`src/rtl/modulo_divisor_programavel_pkg.sv`:
```
// Shared constants, divisor type and index-width helper for the programmable divider.
package divisor_pkg;

   localparam int DIV_W_DEF   = 20;
   localparam int N_CH_DEF    = 4;
   localparam int DIV_RST_DEF = 50000;

   typedef logic [DIV_W_DEF-1:0] div_t;

   // Channel index width; a single channel still needs a 1-bit select.
   function automatic int ch_w(input int n);
      return (n > 1) ? $clog2(n) : 1;
   endfunction

endpackage

```
`src/rtl/modulo_divisor_programavel_if.sv`:
```
// Control/status bundle of the programmable divider: enable, divisor write port, per-channel outputs.
interface modulo_divisor_programavel_if
   import divisor_pkg::*;
#(
   parameter int N_CH  = N_CH_DEF,
   parameter int DIV_W = DIV_W_DEF
);

   localparam int CH_W = ch_w(N_CH);

   logic              en;
   logic              wr_en;
   logic [CH_W-1:0]   wr_ch;
   logic [DIV_W-1:0]  wr_div;
   logic [N_CH-1:0]   pend;
   logic [N_CH-1:0]   tick;
   logic [N_CH-1:0]   sq;

   modport master (
      output en, wr_en, wr_ch, wr_div,
      input  pend, tick, sq
   );

   modport slave (
      input  en, wr_en, wr_ch, wr_div,
      output pend, tick, sq
   );

endinterface

```
`src/rtl/modulo_canal_divisor.sv`:
```
// One divider channel: down-counter with shadowed divisor reload and registered tick.
// Optional 50% duty square output built only when DIVISOR_DUTY50_EN is defined.
module modulo_canal_divisor
   import divisor_pkg::*;
#(
   parameter int DIV_W   = DIV_W_DEF,
   parameter int DIV_RST = DIV_RST_DEF
) (
   input  logic             clk,
   input  logic             clr,
   input  logic             en,
   input  logic             wr,
   input  logic [DIV_W-1:0] wr_div,
   output logic             pend,
   output logic             tick,
   output logic             sq
);

   localparam logic [DIV_W-1:0] RST_ACT = DIV_W'(DIV_RST);
   localparam logic [DIV_W-1:0] RST_CNT = DIV_W'(DIV_RST - 1);

   logic [DIV_W-1:0] cnt, cnt_d;
   logic [DIV_W-1:0] active, active_d;
   logic [DIV_W-1:0] shadow, shadow_d;
   logic             pend_d, tick_d;
   logic             disabled, terminal;

   // Reload value for a divisor; a zero divisor parks the counter at 0.
   function automatic logic [DIV_W-1:0] reload(input logic [DIV_W-1:0] v);
      return (v == '0) ? '0 : v - 1'b1;
   endfunction

   assign disabled = (active == '0);
   assign terminal = !disabled && en && (cnt == '0);

   always_comb begin
      cnt_d    = cnt;
      active_d = active;
      shadow_d = wr ? wr_div : shadow;
      pend_d   = pend;
      tick_d   = 1'b0;
      if (disabled) begin
         if (wr) begin
            active_d = wr_div;
            cnt_d    = reload(wr_div);
         end
      end else if (terminal) begin
         // A write landing on the terminal cycle takes priority over the shadow.
         tick_d = 1'b1;
         pend_d = 1'b0;
         if (wr) begin
            active_d = wr_div;
            cnt_d    = reload(wr_div);
         end else if (pend) begin
            active_d = shadow;
            cnt_d    = reload(shadow);
         end else begin
            cnt_d = active - 1'b1;
         end
      end else begin
         if (en) cnt_d = cnt - 1'b1;
         if (wr) pend_d = 1'b1;
      end
   end

   always_ff @(posedge clk or posedge clr) begin
      if (clr) begin
         cnt    <= RST_CNT;
         active <= RST_ACT;
         shadow <= RST_ACT;
         pend   <= 1'b0;
         tick   <= 1'b0;
      end else begin
         cnt    <= cnt_d;
         active <= active_d;
         shadow <= shadow_d;
         pend   <= pend_d;
         tick   <= tick_d;
      end
   end

`ifdef DIVISOR_DUTY50_EN
   // Toggles on the same edge that raises tick, so sq changes in the tick cycle.
   always_ff @(posedge clk or posedge clr) begin
      if (clr)           sq <= 1'b0;
      else if (terminal) sq <= ~sq;
   end
`else
   assign sq = 1'b0;
`endif

endmodule

```
`src/rtl/modulo_divisor_programavel.sv`:
```
// Multi-channel programmable tick divider: write decode plus N_CH independent channels.
// Define DIVISOR_DUTY50_EN to add per-channel 50% duty square outputs on sq.
module modulo_divisor_programavel
   import divisor_pkg::*;
#(
   parameter int N_CH    = N_CH_DEF,
   parameter int DIV_W   = DIV_W_DEF,
   parameter int DIV_RST = DIV_RST_DEF
) (
   input logic                          clk,
   input logic                          clr,
   modulo_divisor_programavel_if.slave  bus
);

   localparam int CH_W = ch_w(N_CH);

   logic [N_CH-1:0] wr_sel;
   logic [N_CH-1:0] pend_v;
   logic [N_CH-1:0] tick_v;
   logic [N_CH-1:0] sq_v;

   // Out-of-range channel indices match no bit and are dropped.
   always_comb begin
      wr_sel = '0;
      for (int unsigned i = 0; i < N_CH; i++) begin
         wr_sel[i] = bus.wr_en && (bus.wr_ch == CH_W'(i));
      end
   end

   for (genvar i = 0; i < N_CH; i++) begin : g_ch
      modulo_canal_divisor #(
         .DIV_W   (DIV_W),
         .DIV_RST (DIV_RST)
      ) u_canal (
         .clk    (clk),
         .clr    (clr),
         .en     (bus.en),
         .wr     (wr_sel[i]),
         .wr_div (bus.wr_div),
         .pend   (pend_v[i]),
         .tick   (tick_v[i]),
         .sq     (sq_v[i])
      );
   end

   assign bus.pend = pend_v;
   assign bus.tick = tick_v;
   assign bus.sq   = sq_v;

endmodule

```
`src/flat_wrapper.sv`:
```
// flat-port wrapper written by rule: the top's interface ports become plain ports
module modulo_divisor_programavel_flat import divisor_pkg::*;
#(
   parameter int N_CH    = N_CH_DEF,
   parameter int DIV_W   = DIV_W_DEF,
   parameter int DIV_RST = DIV_RST_DEF
)
  (clk, clr, bus_en, bus_wr_en, bus_wr_ch, bus_wr_div, bus_pend, bus_tick, bus_sq);
  modulo_divisor_programavel_if #(.N_CH(N_CH), .DIV_W(DIV_W)) bus_i ();
  input logic clk;
  input logic clr;
  input wire logic [$bits(bus_i.en)-1:0] bus_en;
  input wire logic [$bits(bus_i.wr_en)-1:0] bus_wr_en;
  input wire logic [$bits(bus_i.wr_ch)-1:0] bus_wr_ch;
  input wire logic [$bits(bus_i.wr_div)-1:0] bus_wr_div;
  output wire logic [$bits(bus_i.pend)-1:0] bus_pend;
  output wire logic [$bits(bus_i.tick)-1:0] bus_tick;
  output wire logic [$bits(bus_i.sq)-1:0] bus_sq;
  assign bus_i.en = bus_en;
  assign bus_i.wr_en = bus_wr_en;
  assign bus_i.wr_ch = bus_wr_ch;
  assign bus_i.wr_div = bus_wr_div;
  assign bus_pend = bus_i.pend;
  assign bus_tick = bus_i.tick;
  assign bus_sq = bus_i.sq;
  modulo_divisor_programavel #(.N_CH(N_CH), .DIV_W(DIV_W), .DIV_RST(DIV_RST)) u_core (.clk(clk), .clr(clr), .bus(bus_i));
endmodule
```
`config.mk`:
```
export PLATFORM = asap7
export DESIGN_NAME = modulo_divisor_programavel_flat
export DESIGN_NICKNAME = d
export VERILOG_FILES = /design/src/rtl/modulo_divisor_programavel_pkg.sv /design/src/rtl/modulo_divisor_programavel_if.sv /design/src/rtl/modulo_canal_divisor.sv /design/src/rtl/modulo_divisor_programavel.sv /design/src/flat_wrapper.sv
export SDC_FILE = /design/constraint.sdc
export NUM_CORES = 1
export LEC_CHECK = 0
export BUFFER_PORTS_ARGS = -buffer_cell BUFx2_ASAP7_75t_R
export CORE_ASPECT_RATIO = 0.7
export CORE_MARGIN = 1.2
export CORE_UTILIZATION = 60
export CORNER = BC
export CTS_CLUSTER_DIAMETER = 8
export DETAILED_ROUTE_END_ITERATION = 6
export PLACE_DENSITY = 0.85
export RECOVER_POWER = 50
export SETUP_SLACK_MARGIN = 30.0
export SYNTH_ARGS = -nofsm -noshare
export SYNTH_HDL_FRONTEND = slang
export SYNTH_SLANG_ARGS = --single-unit
```
`constraint.sdc`:
```
# times in ps, capacitances in fF
create_clock -name clk -period 850 [get_ports clk]
set_input_delay 42.5 -clock clk [delete_from_list [all_inputs] [get_ports clk]]
set_output_delay 42.5 -clock clk [all_outputs]
set_load 2 [all_outputs]
```
[Word level (Yosys, flattened, before mapping)]
Index checks and enable logic that the tools add are counted.
Word-level totals
  flip-flop bits (word level): 248
  input port bits: 26
  output and inout bits: 12
Cells by class
  add/sub/neg operators: 13
  equal/unequal tests: 11
  mux-type cells: 65
  bitwise gates (word level): 4
  reduce and logical (&&, ||, !) cells: 54
Operators with widths (number)
  20-bit two-way mux: 49
  20-bit logical NOT: 13
  20-bit by 1-bit subtractor with 20-bit output, second input constant: 13
  1-bit two-way mux: 16
  2-bit AND reduction: 8
  2-bit nonzero test: 8
  1-bit logical AND: 12
  3-bit != test, second input constant: 4
  3-bit AND reduction: 4
  3-bit nonzero test: 4
  2-bit != test, second input constant: 4
  2-bit == test, second input constant: 2
  1-bit logical NOT: 4
  1-bit inverter: 4
  2-bit by 1-bit == test with 1-bit output, second input constant: 1
  2-bit logical NOT: 1

[Logic depth before layout (Yosys ltp)]
Gate-level depths: netlist of the first run.
  word-level depth: 6
  depth in mapped cells: 10

[Cells and area by module]
A second synthesis of the first run with hierarchy kept.
Unflattened totals
  cells, all modules: 2306
  area total of the unflattened synthesis: 308.207 um^2
Modules (own cells, without submodules)
  modulo_canal_divisor: times used 4, cells an instance 575, area each 76.924 um^2
  modulo_divisor_programavel: times used 1, cells an instance 6, area each 0.510 um^2

[Worst setup path after synthesis of the first run]
No wires, ideal clock.
  kind: register to register
  from: register u_core.g_ch[2].u_canal.cnt[0]
  to: register u_core.g_ch[2].u_canal.active[9]
  arrival time: 258.5 ps
  data required time: 835.3 ps
  path slack: 576.8 ps
  stages on the path, launching flop included: 9
  buffers on the path: 1
  path through: DFFASRHQNx1 -> AND5x1 -> AND5x1 -> AND5x1 -> AO21x1 -> NAND2x1 -> BUFx2 -> NAND2x1 -> OA21x2
On the way
  longest elaborated chain between the ends: 4
Ends and longest elaborated chain
  start, declared: RTL line modulo_canal_divisor.sv:22  | logic [DIV_W-1:0] cnt, cnt_d;
  start signal, assigned: RTL line modulo_canal_divisor.sv:74  | cnt <= cnt_d;
  20-bit logical NOT (*): RTL line modulo_canal_divisor.sv:34  | assign terminal = !disabled && en && (cnt == '0);
  1-bit logical AND (*): RTL line modulo_canal_divisor.sv:34
  3-bit != test (no source line) or 2-bit nonzero test (tied branches)
  3-bit AND reduction (no source line) (*)
  end signal, assigned: RTL line modulo_canal_divisor.sv:75  | active <= active_d;
  end, declared: RTL line modulo_canal_divisor.sv:23  | logic [DIV_W-1:0] active, active_d;
Every way passes the cells marked *; elsewhere a longest branch is shown, timed or not.
A chain may end at the register's enable or synchronous reset.

==> impl_metrics.csv, run 1 <==
group,metric,value,unit
run_status,outcome,"finished, violations left",
run_status,failed_checks,"capacitance limit, slew limit",
route,routed_via_density,9.26,
critical_path,cp_max_fo,104,
route,drt_first_pass_iters,5,
timing,fin_skew,7.72,ps
clock_network,h-tree-depth,1,
logic_synthesis,yosys.area.top_type_share,32.2,%
flow_run,cap_violations,2,
die,io_pins,38,
logic_synthesis,syn_area,292,sq um
clock_network,clkSlewWorstSetupHoldPaths,15,ps
timing,min_period,490,ps
route,wl_m4,1.37,mm
critical_path,reg2reg_slack,455,ps
finish,fin_cells,2457,
die,die_y,20.9,um
die,die_w,28.8,um
timing,final.setup.tns,0,ps
hold_path,hp-class,"in2reg",
logic_synthesis,yosysUniqueCellTypes,52,
pwr,vdd_drop_max,0.00257,V
grt,grt_max_degree,105,
placed_design,gp_congestion,0.631,
critical_path,worst-path-buf-inv,4,
timing,rsz0062_at_grt,"no",
logic_synthesis,synth_warnings,1,
clock_network,cts.sinks,248,
route,ant_nets,0,
pwr,p_leak,0.178,uW
timing,slew_headroom,-72.7,%
timing,fmaxAchievable,2040,MHz
logic_synthesis,yosysSeqAreaShare,32.2,%
route,top_layer_used,"M6",
logic_synthesis,synthAdderAreaFrac,0,%
timing,setup-violations-final,0,
critical_path,cp_cell_sequence,"BUFx2, BUFx2, INVx1, BUFx2",
finish,n_fill_cell,2366,
logic_synthesis,syn-instance-count,2173,
finish,area.growth.synth_to_final,3.61,%
placed_design,portBuffers,33,
grt,grtUsageTotal,13.8,%
die,num_rows,67,
finish,seq_area,94.0,sq um
logic_synthesis,syn-mean-instance-area,0.134,sq um
timing,final_hold_viol_count,0,
timing,drv_slew,170,
route,drt_wl_total,7.13,mm
route,wl_per_cell,2.90,um
finish,multiInputGateArea,179,sq um
logic_synthesis,ys_ff_latch,248,
route,m2Wirelength,2.28,mm
die,die-area,600,sq um
placed_design,dp_cells,2427,
logic_synthesis,yosys.area.top_type,"DFFASRHQNx1",
critical_path,crit_path_start_kind,"input port",
route,drt_iter0_markers,791,
finish,nets,2306,
route,via_count,22700,
die,coreArea,476,sq um
logic_synthesis,synth_ff_type,"DFFASRHQNx1",
critical_path,slowest_stage,"INVx1",
pwr,power_density,4170,nW/um^2
logic_synthesis,synth-simple-area-share,24.4,%
logic_synthesis,ys_top_cells_by_area,"DFFASRHQNx1, OA21x2, NAND2x1",
logic_synthesis,async_flop_share,100,%
critical_path,cp-end-kind,"async pin",
grt,grt_pass1_wl,10.7,mm
route,wl_m3,3.30,mm
die,start_util,61.4,%
finish,antenna_cells,0,
critical_path,max_stage_delay,148,ps
logic_synthesis,synth_compound_area_share,29.4,%
timing,worst_pin_slew,553,ps
logic_synthesis,synth_comb_area_leader,"compound AO/OA/AOI/OAI gates",
timing,finalCritPeriodShare,57.6,%
clock_network,clock_path_buffers,3,
logic_synthesis,synth_xor_area_share,7.47,%
placed_design,dp.final_hpwl,4.91,mm
critical_path,crit_type,"in2async",
finish,drive_above_1_share,28.7,%
clock_network,cts-root-buf,"BUFx8",
grt,grt_pass1_vias,19000,
critical_path,cp.arrival,502,ps
clock_network,cts_made_buffers,18,
critical_path,cp_top_family,"buffers and inverters",
critical_path,cpMostUsedCell,"BUFx2",
critical_path,crit_required,863,ps
clock_network,tritoncts,"done",
clock_network,clock_latency,72,ps
grt,gr-total-overflow,0,
route,post-route-drc-count,0,
## synth_stat cells, types with 2 or more instances
library cell  instances
AND5x1               50
BUFx3                22
OR4x1                 6
XOR2x2               17
AOI22x1              15
OAI22x1              12
OR3x2                 4
AND4x2                3
BUFx2               172
AO31x2                3
OA21x2              267
NAND3x1              12
AOI211x1             12
BUFx6f                4
NOR3x1                2
OAI21x1              39
DFFASRHQNx1         248
XNOR2x2             119
AO221x1              59
NOR2x2                2
OA22x2               11
AND4x1               88
INVx1                75
AND3x2                2
NOR2x1               69
OR3x1                36
AOI221x1              5
AO21x1              161
AND5x2                8
OA31x2                5
AND2x2               60
OA211x2              48
BUFx5                 2
AO211x2               2
AOI21x1              83
BUFx4f                3
AND3x1              110
OR2x2                30
AO32x1               20
AO22x1               17
OR5x1                 4
NAND2x1             256
## report_power, final
part           leakage, uW  internal (uW)  switching, uW  total [uW]
clock              0.00660            199            183         382
combinational        0.141            186            154         340
sequential          0.0308            449           89.0         538
total                0.178            835            426        1260
## final timing paths
kind | start | endpoint | cells after the start
min | bus_wr_div[19] | u_core.g_ch[1].u_canal.shadow[19] | 2
min in group asynchronous | clr | u_core.g_ch[1].u_canal.cnt[5] | 3
max | clr | u_core.g_ch[0].u_canal.shadow[8] | 4
min reg2reg | u_core.g_ch[3].u_canal.cnt[11] | u_core.g_ch[3].u_canal.cnt[11] | 1
max in group clk | u_core.g_ch[1].u_canal.cnt[0] | u_core.g_ch[1].u_canal.active[5] | 7
max reg2reg | u_core.g_ch[1].u_canal.cnt[0] | u_core.g_ch[1].u_canal.active[5] | 7
## flip-flops by register name, indices dropped and copies added (netlist names)
| signal | flops |
|---|---|
| u_core.g_ch.u_canal.active | 80 |
| u_core.g_ch.u_canal.cnt | 80 |
| u_core.g_ch.u_canal.shadow | 80 |
| u_core.g_ch.u_canal.pend | 4 |
| u_core.g_ch.u_canal.tick | 4 |
## cells in the final DEF, fill, tap and decap left out, types with 5 or more instances in the layout
master,instances
XOR2x2,17
NOR2x1,69
TIEHIx1,248
XNOR2x2,119
AND5x1,50
OR4x1,6
OAI21x1,39
OR2x2,30
OA21x2,267
AOI21x1,83
INVx1,75
OA31x2,5
AND4x1,88
BUFx16f,16
AO21x1,161
AND2x2,60
AO221x1,59
AO22x1,17
AOI221x1,5
NAND3x1,12
AOI22x1,15
AOI211x1,12
OAI22x1,12
NAND2x1,256
OA22x2,11
OA211x2,48
AO32x1,20
OR3x1,36
AND3x1,110
BUFx2,41
DFFASRHQNx1,248
AND5x2,8
## routing by layer
metal | vias up | track usage [%]
M3 | 2241 | 26.2
M1 | 7816 | -
M7 | - | 0
M4 | 186 | 5.36
M6 | 0 | 0.155
M2 | 12500 | 34.3
M5 | 21 | 1.79
## cell type report
| class | count | share of cell area, % |
|---|---|---|
| sequential | 248 | 31.1 |
| inverter | 76 | 1.11 |
| multi-input combinational | 1643 | 59.1 |
| timing repair buffer | 41 | 0.993 |
| tap | 168 | 1.62 |
| clock inverter | 9 | 0.564 |
| tie | 252 | 3.64 |
| clock buffer | 20 | 1.89 |
## kinds of logic after synthesis
kind of cell / Yosys count
compound gates: 763
xor+xnor: 136
buf+inv: 280
flops: 248
other cells: 2
simple gates: 744
## metrics by stage
stage	total power (uW)	setup slack [ps]	utilization (%)	instance area, sq um	hold WS [ps]
3_3_place_gp	870	434	62.0	295	39.0
2_1_floorplan	853	71.4	-	303	37.1
6_report	1260	360	63.6	302	2.69
4_1_cts	1250	470	63.6	303	0.266
3_5_place_dp	876	429	62.0	295	39.7
5_1_grt	1290	360	63.6	302	1.27
## what timing repair did
item,in CTS,in global routing
hold buffers,0,1
setup buffers,0,0
endpoints found under the hold margin,0,4
gates resized for setup,0,0
No activity file was read; power rests on OpenSTA's default activity.
==> run 2, diff against run 1 <==
Settings changed: ABC_AREA set to 1, CORE_UTILIZATION 60 to 58, PLACE_DENSITY 0.85 to 0.86.
Clock period 850 ps to 444 ps, I/O delays scaled along.
==> impl_metrics.csv, run 2 <==
group,metric,value,unit
run_status,outcome,"finished, violations left",
run_status,failed_checks,"capacitance limit, slew limit",
timing,worst_pin_slew,454,ps
logic_synthesis,async_flop_share,100,%
critical_path,cp_max_fo,14,
timing,setup-violations-final,0,
critical_path,crit_path_start_kind,"flop",
critical_path,r2r_start,"u_core.g_ch[0].u_canal.active[0]",
clock_network,cts-root-buf,"BUFx8",
route,drt_wl_total,8.74,mm
flow_run,cap_violations,1,
timing,final_hold_viol_count,0,
pwr,power_density,9560,nW/um^2
route,drt_iter0_markers,776,
finish,nets,2923,
logic_synthesis,ys_ff_latch,248,
clock_network,cts_resized,0,
hold_path,min-delay-start,"bus_wr_div[9]",
die,start_util,59.2,%
route,wl_m3,3.95,mm
route,via_count,25400,
grt,grt_max_degree,57,
critical_path,reg2reg_slack,55,ps
die,die_w,30.6,um
logic_synthesis,yosys.area.top_type_share,29.1,%
finish,antenna_cells,0,
placed_design,portBuffers,33,
hold_path,whs_endpoint,"u_core.g_ch[2].u_canal.shadow[9]",
finish,drive_above_1_share,17.3,%
finish,layout_commonest_cell,"NOR2x1",
logic_synthesis,syn-instance-count,2645,
logic_synthesis,synth_most_common_cell,"NOR2x1",
clock_network,tritoncts,"done",
die,die_y,22.2,um
logic_synthesis,ys_top_cells_by_area,"DFFASRHQNx1, NOR2x1, NAND2x1",
placed_design,dp.final_hpwl,6.40,mm
clock_network,cts.sinks,248,
logic_synthesis,synth_commonest_cells,"NOR2x1, NAND2x1, AO21x1",
route,post-route-drc-count,0,
timing,fmaxAchievable,2570,MHz
grt,grt_pass1_vias,21800,
logic_synthesis,syn-mean-instance-area,0.122,sq um
die,die-area,679,sq um
timing,whs,2.70,ps
finish,multiInputGateArea,207,sq um
logic_synthesis,yosysUniqueCellTypes,35,
critical_path,worstSetupStartpoint,"u_core.g_ch[0].u_canal.active[0]",
route,drt_first_pass_iters,4,
clock_network,h-tree-depth,1,
finish,fin_cells,3089,
clock_network,clock_latency,73,ps
finish,n_fill_cell,2665,
placed_design,gp_congestion,0.674,
critical_path,r2r_end,"u_core.g_ch[0].u_canal.cnt[8]",
clock_network,cts_made_buffers,18,
route,m2Wirelength,2.61,mm
finish,top_regs,"u_core.g_ch.u_canal.active (80), u_core.g_ch.u_canal.cnt (80), u_core.g_ch.u_canal.shadow (80)",
hold_path,holdPathStages,4,
clock_network,cts_setup_buffers,0,
finish,seq_area,94.0,sq um
clock_network,clock_path_buffers,3,
grt,gr-total-overflow,0,
critical_path,cp.arrival,453,ps
timing,final.setup.tns,0,ps
clock_network,clkSlewWorstSetupHoldPaths,15,ps
route,wl_m4,1.86,mm
die,io_pins,38,
finish,area.growth.synth_to_final,6.86,%
hold_path,hp-class,"in2reg",
die,num_rows,72,
critical_path,cp-end-kind,"flop",
timing,min_period,389,ps
critical_path,rr_worst_depth,11,
route,routed_via_density,8.24,
route,wl_per_cell,2.83,um
timing,fin_skew,8.87,ps
logic_synthesis,yosysSeqAreaShare,29.1,%
placed_design,dp_cells,3009,
critical_path,crit_required,508,ps
logic_synthesis,yosys.area.top_type,"DFFASRHQNx1",
timing,slew_headroom,-42.0,%
finish,finish.utilization,63.2,%
pwr,p_leak,0.197,uW
grt,grt_pass1_wl,12.9,mm
timing,finalCritPeriodShare,87.6,%
finish,final_cell_mix,"NOR2x1, NAND2x1, AO21x1",
logic_synthesis,synth_warnings,1,
die,coreArea,547,sq um
timing,drv_slew,52,
grt,grtUsageTotal,15.3,%
route,ant_nets,0,
logic_synthesis,synth_ff_type,"DFFASRHQNx1",
logic_synthesis,syn_area,324,sq um
timing,rsz0062_at_grt,"no",
pwr,vdd_drop_max,0.00596,V
critical_path,crit_type,"reg2reg",
run 2: final cells by class:
type | count | area share [%]
Tie cell | 252 | 3.19
Clock buffer | 22 | 1.75
Clock inverter | 9 | 0.380
Multi-Input combinational cell | 2002 | 60.0
Sequential cell | 248 | 27.2
Tap cell | 181 | 1.53
Inverter | 252 | 3.20
Timing Repair Buffer | 123 | 2.77
run 2: kinds of logic after synthesis:
logic type	share of synthesized area (%)
flops	29.1
other cells	0.0270
buf+inv	6.81
simple gates	31.3
compound gates	27.1
xor+xnor	5.65
run 2: critical path, cell delays in order, from the launching register on:
cell and delay [ps]:
DFFASRHQNx1 51, NAND2x1 21, NOR2x1 28, NAND3x1 28, OR3x1 48, NAND2x2 34, INVx1 30, NOR2x1 44
BUFx3 37, AO21x1 25, AOI21x1 13, AOI21x1 10
run 2: worst max-delay path by stage:
stage / to / slack [ps]
after floorplan: u_core.g_ch[0].u_canal.active[14] / 50
after global placement: u_core.g_ch[0].u_canal.cnt[8] / 74
after detailed placement: u_core.g_ch[0].u_canal.cnt[8] / 73
after CTS: u_core.g_ch[0].u_canal.cnt[8] / 69
after global routing: u_core.g_ch[0].u_canal.cnt[8] / 45
final: u_core.g_ch[0].u_canal.cnt[8] / 55
run 2: what timing repair did:
item | CTS | global route
hold endpoints to repair | 130 | 0
setup endpoints to repair | 0 | 0
hold buffers | 49 | 0
run 2: layer usage:
layer | global-route usage [%] | share of wire, % | vias up
M1 | - | - | 8924
M2 | 34.9 | 30 | 13600
M3 | 28.8 | 45 | 2566
M4 | 9.02 | 21 | 240
M5 | 1.93 | 2.2 | 75
M6 | 0.637 | 1.5 | 0
M7 | 0 | 0 | -
run 2: power by group:
group / internal, uW / switching [uW]
Combinational: 656 / 769
Sequential: 919 / 206
Clock: 400 / 356
run 2: through the flow:
| step | total power [uW] | instance area [sq um] | setup WS, ps |
|---|---|---|---|
| 6_report | 3310 | 346 | 55.0 |
| 5_1_grt | 3390 | 346 | 45.2 |
| 4_1_cts | 3280 | 346 | 68.8 |
| 3_5_place_dp | 2530 | 335 | 72.6 |
| 3_3_place_gp | 2500 | 335 | 74.5 |
| 2_1_floorplan | 2370 | 334 | 49.6 |
